===== config.mk =====
export PLATFORM = ihp-sg13g2
export DESIGN_NAME = control_sequencer
export DESIGN_NICKNAME = d
export VERILOG_FILES = /design/src/rtl/control_sequencer.sv
export SDC_FILE = /design/constraint.sdc
export NUM_CORES = 1
export LEC_CHECK = 0
export BUFFER_PORTS_ARGS = -buffer_cell sg13g2_buf_2
export CORE_UTILIZATION = 55
export CTS_BUF_LIST = sg13g2_buf_4 sg13g2_buf_8
export DETAILED_ROUTE_END_ITERATION = 8
export PLACE_DENSITY = 0.89
export SLEW_MARGIN = 25
export SYNTH_ARGS = -nofsm -noshare
export SYNTH_HDL_FRONTEND = slang
export SYNTH_SLANG_ARGS = --single-unit
export TNS_END_PERCENT = 20

===== constraint.sdc =====
create_clock -name clk -period 1.9 [get_ports clk]
set_input_delay 0.38 -clock clk [delete_from_list [all_inputs] [get_ports clk]]
set_output_delay 0.38 -clock clk [all_outputs]
set_load 0.01 [all_outputs]

===== src/rtl/control_sequencer.sv =====
// control_sequencer: microprogram sequencer with branch, wait and call/return stack.
module control_sequencer #(
    parameter int ADDR_W      = 7,
    parameter int WORD_W      = 45,
    parameter int STACK_DEPTH = 4
) (
    input  logic              clk,
    input  logic              reset_n,
    input  logic              start,
    input  logic              stall,
    input  logic [WORD_W-1:0] rom_word,
    input  logic [ADDR_W-1:0] decode_addr,
    input  logic [7:0]        cond,
    output logic [ADDR_W-1:0] index,
    output logic [WORD_W-1:0] cr,
    output logic              busy,
    output logic              fault
);
    localparam int SW = $clog2(STACK_DEPTH);
    typedef enum logic [1:0] {IDLE, RUN, FAULT} state_t;
    state_t state, state_nx;
    logic [ADDR_W-1:0] upc, nxt, inc, tgt;
    logic [ADDR_W-1:0] stack [STACK_DEPTH];
    logic [2:0] nsel, csel;
    logic [SW:0] sp;
    logic [SW-1:0] top;
    logic c, push, pop, err;
    assign tgt   = rom_word[ADDR_W-1:0];
    assign nsel  = rom_word[ADDR_W+2:ADDR_W];
    assign csel  = rom_word[ADDR_W+5:ADDR_W+3];
    assign c     = cond[csel];
    assign inc   = upc + ADDR_W'(1);
    assign top   = sp[SW-1:0] - SW'(1);
    assign index = upc;
    assign busy  = state == RUN;
    assign fault = state == FAULT;
    always_comb begin
        nxt  = inc;
        push = 1'b0;
        pop  = 1'b0;
        case (nsel)
            3'd1: nxt = tgt;
            3'd2: nxt = decode_addr;
            3'd3: nxt = c ? tgt : inc;
            3'd4: nxt = c ? inc : tgt;
            3'd5: nxt = cond[5] ? inc : upc;
            3'd6: begin
                nxt  = tgt;
                push = 1'b1;
            end
            3'd7: begin
                nxt = stack[top];
                pop = 1'b1;
            end
            default: nxt = inc;
        endcase
        err = (push && sp == (SW+1)'(STACK_DEPTH)) || (pop && sp == '0);
    end
    always_comb begin
        state_nx = state;
        if (!stall)
            case (state)
                IDLE:    state_nx = start ? RUN : IDLE;
                RUN:     state_nx = err ? FAULT : RUN;
                default: state_nx = state;
            endcase
    end
    always_ff @(posedge clk or negedge reset_n)
        if (!reset_n) state <= IDLE;
        else          state <= state_nx;
    // a stack error leaves upc and the stack untouched so index shows the faulting word
    always_ff @(posedge clk or negedge reset_n) begin
        if (!reset_n) begin
            upc <= '0;
            cr  <= '0;
            sp  <= '0;
            for (int i = 0; i < STACK_DEPTH; i++) stack[i] <= '0;
        end else if (!stall && state == RUN) begin
            if (err) begin
                cr <= '0;
            end else begin
                upc <= nxt;
                cr  <= rom_word;
                if (push) begin
                    stack[sp[SW-1:0]] <= inc;
                    sp <= sp + (SW+1)'(1);
                end
                if (pop) sp <= sp - (SW+1)'(1);
            end
        end
    end
endmodule


Word-level counts from Yosys, hierarchy flattened

Index checks and enable logic that the tools add are counted.

Bits in registers: 85
Input bits: 64
Output and inout port bits: 54
Logic and storage cells: 66

Add/subtract/negate cells: 4
Magnitude comparators: 4
Equal/unequal tests: 11
Muxes and demuxes: 20
Bitwise logic cells: 4
Reduce and logical (&&, ||, !) cells: 15

Operators with widths:

| operator              | number |
|---|---|
| $mux W45              | 1 |
| $mux W7               | 6 |
| $pmux W7 S6           | 1 |
| $bwmux W28            | 1 |
| $eq A3 B3 Y1 const B  | 5 |
| $bmux W7 S2           | 1 |
| $demux W7 S2          | 1 |
| $reduce_and A3 Y1     | 3 |
| $add A7 B1 Y7 const B | 1 |
| $eq A3 B2 Y1 const B  | 2 |
| $ge A3 B3 Y1 const B  | 2 |
| $mux W3               | 2 |
| $not A2 Y3            | 2 |
| $logic_and A1 B1 Y1   | 4 |
| $lt A3 B4 Y1 const B  | 1 |
| $mux W1               | 4 |
| $pmux W2 S2           | 1 |
| $reduce_bool A2 Y1    | 2 |
| $add A3 B1 Y3 const B | 1 |
| $bmux W1 S3           | 1 |
| $eq A3 B1 Y1 const B  | 1 |
| $logic_not A3 Y1      | 1 |
| $lt A3 B1 Y1 const B  | 1 |
| $sub A3 B1 Y3 const B | 1 |
| 11 further kinds      | 12 |

Depth between registers and ports, before layout

Gate-level depths: netlist (run 1).

Depth in word-level cells: 6
Depth in mapped cells: 8
Depth with buffers taken out: 6

Worst setup path before layout (run 1)

OpenSTA, ideal clock, no wires.

Kind: input -> register
Start point: input rom_word[12]
End point: register upc[1] (netlist: index[1])
Library setup time: 0.123 ns
Arrival: 1.230 ns
Required time: 1.777 ns
Path slack: 0.546 ns
Stages: 6
Path buffers: 0
Path through: mux4_1 -> mux2_2 -> nand2b_2 -> a21o_2 -> a221oi_1 -> o21ai_1

Word-level cells in the longest chain between the ends: 4
Elaborated cells on any way between the ends: 5
Those cells by class: 5 x mux

Ends and longest elaborated chain:

| what                              | line   | source |
|---|---|---|
| start: declaration                | 11     | `input logic [WORD_W-1:0] rom_word,` |
| $bmux W1 S3 *                     | 31     | `assign c = cond[csel];` |
| $mux W1 (not written as such) *   | 31     |  |
| $mux W7, on equally long branches | 44, 45 |  |
| $pmux W7 S6 *                     | 41     | `case (nsel)` |
| end signal: assignment            | 82     | `upc <= nxt;` |
| end: declaration                  | 22     | `logic [ADDR_W-1:0] upc, nxt, inc, tgt;` |

Mark *: on every way between the ends. The rest lies on a longest branch, timed or not. The select of a mux whose other input is x is not followed.
A chain may end at the register's enable or synchronous reset.

Worst setup path in the final report (run 1)

Start point: register sp[0]
End point: register stack[17] (netlist bit)

Word-level cells in the longest chain between the ends: 6
Elaborated cells on any way between the ends: 14
Those cells by class: 2 x order compare; 1 x eq/ne; 3 x mux; 2 x bitwise; 6 x reduce/logical

Ends and longest elaborated chain:

| what                                                                      | line | source |
|---|---|---|
| start: declaration                                                        | 25   | `logic [SW:0] sp;` |
| start signal: assignment                                                  | 86   | `sp <= sp + (SW+1)'(1);` |
| start signal: assignment                                                  | 88   | `if (pop) sp <= sp - (SW+1)'(1);` |
| $not A2 Y3 (not written as such)                                          | 85   | `stack[sp[SW-1:0]] <= inc;` |
| $ge A3 B3 Y1 (not written as such) / $lt A3 B1 Y1 (equally long branches) | 85   |  |
| $logic_and A1 B1 Y1 (not written as such)                                 | 85   |  |
| $mux W7 (not written as such)                                             | 85   |  |
| $demux W7 S2                                                              | 85   |  |
| $bwmux W28                                                                | 85   |  |
| end signal: indexed assignment                                            | 85   |  |
| end: declaration                                                          | 23   | `logic [ADDR_W-1:0] stack [STACK_DEPTH];` |

Parallel ways exist; a longest one is shown, timed or not.

==> flow_metrics.tcl, run 1 <==
set metrics [dict create \
    critical_path_class "flop to flop" \
    power_density_nw_per_um2 763.8 \
    design_area_um2 9154 \
    endpoint_kind "flop" \
    ys.flop_type "dfrbpq_1" \
    worstHoldStart "rom_word[23]" \
    place_area_um2 8702 \
    cp_data_arrival_time_ns 1.76 \
    maxCapViolCount 0 \
    worstReg2RegStart "sp[0]" \
    antenna_found_initial 0 \
    route.vias.total 3757 \
    yosysWarningCount 1 \
    multi_input_area_um2 2729 \
    reg2reg_setup_slack_ns 0.34 \
    gr-usage-all-layers 0.09975 \
    routed_wl_um 16910 \
    post-place-ws_ns 0.2385 \
    drv_slew 0 \
    clk_pin_slew_ns 0.04 \
    ys_seq_elements 85 \
    rows 30 \
    io_buffers 117 \
    finish.utilization 0.6920 \
    io_pins 118 \
    instances_no_fill 600 \
    fillers 591 \
    cts-root-buf "buf_4" \
    r2r_cells 7 \
    ant_nets 0 \
    whs_endpoint "cr[23]" \
    synth.avg_cell_area_um2 17.49 \
    drive_above_1_share 0.2417 \
    die_area_um2 23080 \
    postCtsSetupBuffers 0 \
    nWellTaps 0 \
    die_w_um 151.9 \
    peakVddDrop_mv 8.285 \
    startpoint_type "flop" \
    via_per_inst 6.262 \
    crit_path_cell_trace "nor2_2, and4_1, nor4_2, nand3b_1, buf_4, nand2_1, o21ai_1" \
    yosysUniqueCellTypes 32 \
    synthesis.nets 494 \
    combPwrFrac 0.286 \
    start_util 0.5684 \
    required_ns 2.10 \
    clock_skew_ns 0.006076 \
    cts_made_buffers 17 \
    cts-resized-gates 0 \
    critical_path.top_delay_family "simple AND/OR/NAND/NOR gates" \
    top_usage_layer "Metal2" \
    status "finished with violations" \
    violations "fanout limit" \
    p_leak_nw 319.2 \
    core_area_um2 13230 \
    syn_inst 430 \
    max_slew.worst_pin.slew_ns 0.3966 \
    drtIter0Drc 289 \
    rsz0062_at_grt "false" \
    power_frac_seq 0.555 \
    switchingPower_mw 1.885 \
    wl_per_cell_um 28.18 \
    cpPeakStageDelay_ns 0.34 \
    gp_congestion 0.5813 \
    whs_ns 0.2102 \
    hold_depth 3 \
    worst-path-max-fanout 8 \
    hold_violations 0 \
    use_metal3 0.1367 \
    use_metal4 0.002946 \
    cts_buffer_depth 2 \
    grt_pass1_vias 3639 \
    first_pass_iters 4 \
    grt-ovfl-total 0 \
    setup_viol 0 \
    fin_nets 655 \
    hpwlAfterDp_um 13270 \
    fmax_ghz 0.6414 \
    clk_latency_ns 0.34 \
    p_int_mw 5.106 \
    grtUsagemetal2 0.2773 \
    cts_tree "built" \
    crit_buf_inv 1 \
    grt_max_degree 17 \
    sw_frac_of_total 0.2697 \
    power.share.clock 0.159 \
    numClockSinks 85 \
    diodes 0 \
    netlist_area_um2 7519 \
    die_y_um 151.9 \
    drv_fanout 1 \
    crit_slowest_cell "nand3b_1" \
    regArea_um2 4164 \
    reg2reg_to "stack[17]" \
    postCtsHoldBufs 0 \
    grt_pass1_wl_um 26140 \
    drc_errors 0 \
    setup_ws_ns 0.3408 \
    seq_area_frac_synth 0.5539 \
    placed_cells 572 \
    period_needed_ns 1.559 \
    period_share 0.8206 \
    slew_headroom 0.8418 \
    min_path_type "input pin to flop" \
    htreeDepth 4 \
    areaGrowthSynthToFinish_pct 21.74 \
    finalPower_mw 6.992 \
    setup_tns_ns 0 \
]
## routing by layer
layer	share of wire	wire, um
Metal2	0.56	9472
Metal4	0.052	881
Metal5	0	0
Metal3	0.39	6553
## final cells by class
type / count / area share
Clock buffer: 17 / 0.04281
Timing Repair Buffer: 173 / 0.1625
Multi-Input combinational cell: 255 / 0.2981
Inverter: 59 / 0.03508
Clock inverter: 11 / 0.006541
Sequential cell: 85 / 0.4549
## cells in the final DEF (no fill, tap or decap), types with 11 or more instances in the layout
cell type and n:
buf_1 51, inv_1 70, nand2_1 31, o21ai_1 73, nor2_1 11, buf_8 16
dfrbpq_1 85, a22oi_1 17, buf_2 120, nand3_1 53
## worst register-to-register path: cells and delay by family, from the launching register on
kind	cells	stage delay, ns
AO/OA/AOI/OAI	1	0.07
AND/OR/NAND/NOR	5	0.89
flip-flops	1	0.30
buffers and inverters	1	0.18
## power groups by stage
stage / registers, mW / clock network [mW] / logic, mW
5_1_grt: 3.94 / 1.21 / 2.17
4_1_cts: 3.88 / 1.13 / 1.99
6_report: 3.88 / 1.11 / 2.00
3_5_place_dp: 3.90 / 0 / 1.96
3_3_place_gp: 3.86 / 0 / 1.90
2_1_floorplan: 3.90 / 0 / 1.12
## kinds of logic (layout without fill, tap and decap cells)
group / Yosys count / after routing / share of synthesized area
compound gates: 105 / 105 / 0.1341
simple gates: 124 / 124 / 0.1470
mux: 15 / 15 / 0.06057
flops: 85 / 85 / 0.5539
buf+inv: 90 / 260 / 0.08326
xor+xnor: 11 / 11 / 0.02124
## cells in the mapped netlist (2+ instances only)
cell type / number / area share
buf_2: 5 / 0.0060
nand3_1: 53 / 0.064
nand4_1: 4 / 0.0058
buf_8: 3 / 0.0094
and2_1: 4 / 0.0048
o21ai_1: 73 / 0.088
xnor2_1: 8 / 0.015
mux2_2: 2 / 0.0053
xor2_1: 3 / 0.0058
nand3b_1: 3 / 0.0051
and3_1: 2 / 0.0034
a21oi_1: 9 / 0.011
buf_1: 20 / 0.019
nand2b_1: 3 / 0.0036
nor2b_1: 5 / 0.0060
nor2_1: 11 / 0.011
buf_4: 3 / 0.0058
a21o_1: 4 / 0.0068
nor4_1: 3 / 0.0043
inv_1: 59 / 0.043
nand2_1: 31 / 0.030
mux4_1: 9 / 0.046
mux2_1: 4 / 0.0097
a22oi_1: 17 / 0.025
dfrbpq_1: 85 / 0.55
## flip-flops by register name (all words and copies together), names as in the netlist
register / count
cr: 45
index: 7
stack: 28
sp: 3
state: 2
## worst max-delay path by stage
stage / start / slack (ns) / cells past startpoint / end
2_1_floorplan: rom_word[12] / 0.55 / 6 / index[1]
3_3_place_gp: rom_word[7] / 0.31 / 8 / stack[24]
3_5_place_dp: rom_word[7] / 0.24 / 8 / stack[18]
4_1_cts: sp[0] / 0.39 / 7 / stack[17]
5_1_grt: sp[0] / 0.26 / 7 / stack[17]
6_report: sp[0] / 0.34 / 7 / stack[17]
No activity file was read; power rests on OpenSTA's default activity.
==> run 2, diff against run 1 <==
- clock period: 1.9 -> 1.5 ns (I/O delays scaled with it)
==> flow_metrics.tcl, run 2 (same netlist as run 1, synthesis figures left out) <==
set metrics [dict create \
    status "finished with violations" \
    violations "fanout limit" \
    critical_path_class "flop to flop" \
    postCtsHoldBufs 0 \
    antenna_found_initial 0 \
    io_pins 118 \
    die_w_um 151.9 \
    die_area_um2 23080 \
    cts_tree "built" \
    clk_latency_ns 0.33 \
    crit_buf_inv 1 \
    cts_made_buffers 17 \
    clock_skew_ns 0.006573 \
    rows 30 \
    r2r_cells 6 \
    grt_pass1_vias 3817 \
    ant_nets 0 \
    clk_pin_slew_ns 0.04 \
    grt_pass1_wl_um 26240 \
    diodes 0 \
    routed_wl_um 16900 \
    drtIter0Drc 271 \
    regMostFlops "cr" \
    largest_reg_flops 45 \
    numClockSinks 85 \
    first_pass_iters 4 \
    cts-root-buf "buf_4" \
    hold_violations 0 \
    htreeDepth 4 \
    critical_path.top_delay_family "simple AND/OR/NAND/NOR gates" \
    areaGrowthSynthToFinish_pct 23.38 \
    die_y_um 151.9 \
    final_cell_mix "buf_2 (123), dfrbpq_1 (85), o21ai_1 (73)" \
    hold_depth 3 \
    grt_max_degree 17 \
    postCtsSetupBuffers 0 \
    gp_congestion 0.5857 \
    io_buffers 117 \
    hpwlAfterDp_um 13320 \
    post-place-ws_ns -0.02651 \
    start_util 0.5684 \
    placed_cells 587 \
    fin_nets 670 \
    power_density_nw_per_um2 958.6 \
    cp.depth 6 \
    route.vias.total 3837 \
    grt-ovfl-total 0 \
    cts-resized-gates 0 \
    setup_tns_ns 0 \
    period_share 0.9022 \
    wl_per_cell_um 27.47 \
    reg2reg_setup_slack_ns 0.15 \
    gr-usage-all-layers 0.09916 \
    startpoint_type "flop" \
    cpPeakStageDelay_ns 0.26 \
    cp_data_arrival_time_ns 1.57 \
    worst-path-max-fanout 4 \
    rsz0062_at_grt "false" \
    max_slew.worst_pin.slew_ns 0.3502 \
    instances_no_fill 615 \
    drc_errors 0 \
    slew_headroom 0.8604 \
    fillers 592 \
    min_path_type "input pin to flop" \
    whs_ns 0.1279 \
    nWellTaps 0 \
    finish.utilization 0.7014 \
    maxCapViolCount 0 \
    core_area_um2 13230 \
    via_per_inst 6.239 \
    peakVddDrop_mv 9.543 \
    cts_buffer_depth 2 \
    period_needed_ns 1.353 \
    required_ns 1.71 \
    crit_path_cell_trace "xor2_1, and4_1, nor4_2, nand3_1, buf_1, mux2_1" \
    drv_fanout 1 \
    p_leak_nw 313.5 \
    fmax_ghz 0.7389 \
    setup_viol 0 \
    drive_above_1_share 0.2407 \
    endpoint_kind "flop" \
    layout_commonest_cell "buf_2" \
    crit_slowest_cell "nand3_1" \
    drv_slew 0 \
    setup_ws_ns 0.1467 \
]
-- run 2: changes by cell type in the layout (fill, tap and decap cells not counted) --
cell	previous run	this run
buf_1	51	63
buf_2	120	123
buf_4	3	2
buf_8	16	17
-- run 2: final timing paths --
path | start | endpoint
worst max-delay path | sp[2] | stack[6]
worst min-delay path | rom_word[36] | cr[36]
worst max register to register | sp[2] | stack[6]
worst min register to register | stack[9] | stack[9]
max in group asynchronous | reset_n | cr[14]
min in group asynchronous | reset_n | cr[22]
-- run 2: area by class of cell --
cell class | count | area, um2 | share of cell area
sequential | 85 | 4164 | 0.4489
clock inverter | 11 | 59.88 | 0.006454
multi-input combinational | 255 | 2729 | 0.2942
timing repair buffer | 188 | 1611 | 0.1737
inverter | 59 | 321.1 | 0.03462
clock buffer | 17 | 391.9 | 0.04225
-- run 2: worst reg2reg max path: stages (launching register included) --
cell and delay, ns:
dfrbpq_1 0.19, xor2_1 0.11, and4_1 0.14, nor4_2 0.24
nand3_1 0.26, buf_1 0.16, mux2_1 0.14
-- run 2: metal layers --
layer	global-route usage	vias up	wire, um
Metal4	0.005892	4	1126
Metal3	0.1347	161	6669
Metal5	0	-	14
Metal2	0.2744	1765	9086
Metal1	-	1907	-
-- run 2: per-stage QoR --
stage	total power [mW]	instance area (um2)
2_1_floorplan	6.352	7519
3_3_place_gp	7.326	8825
3_5_place_dp	7.461	8825
4_1_cts	8.912	9277
5_1_grt	9.340	9277
6_report	8.893	9277
-- run 2: power breakdown --
group / switching [mW] / internal (mW)
logic: 1.39 / 1.20
registers: 0.395 / 4.48
clock network: 0.600 / 0.826
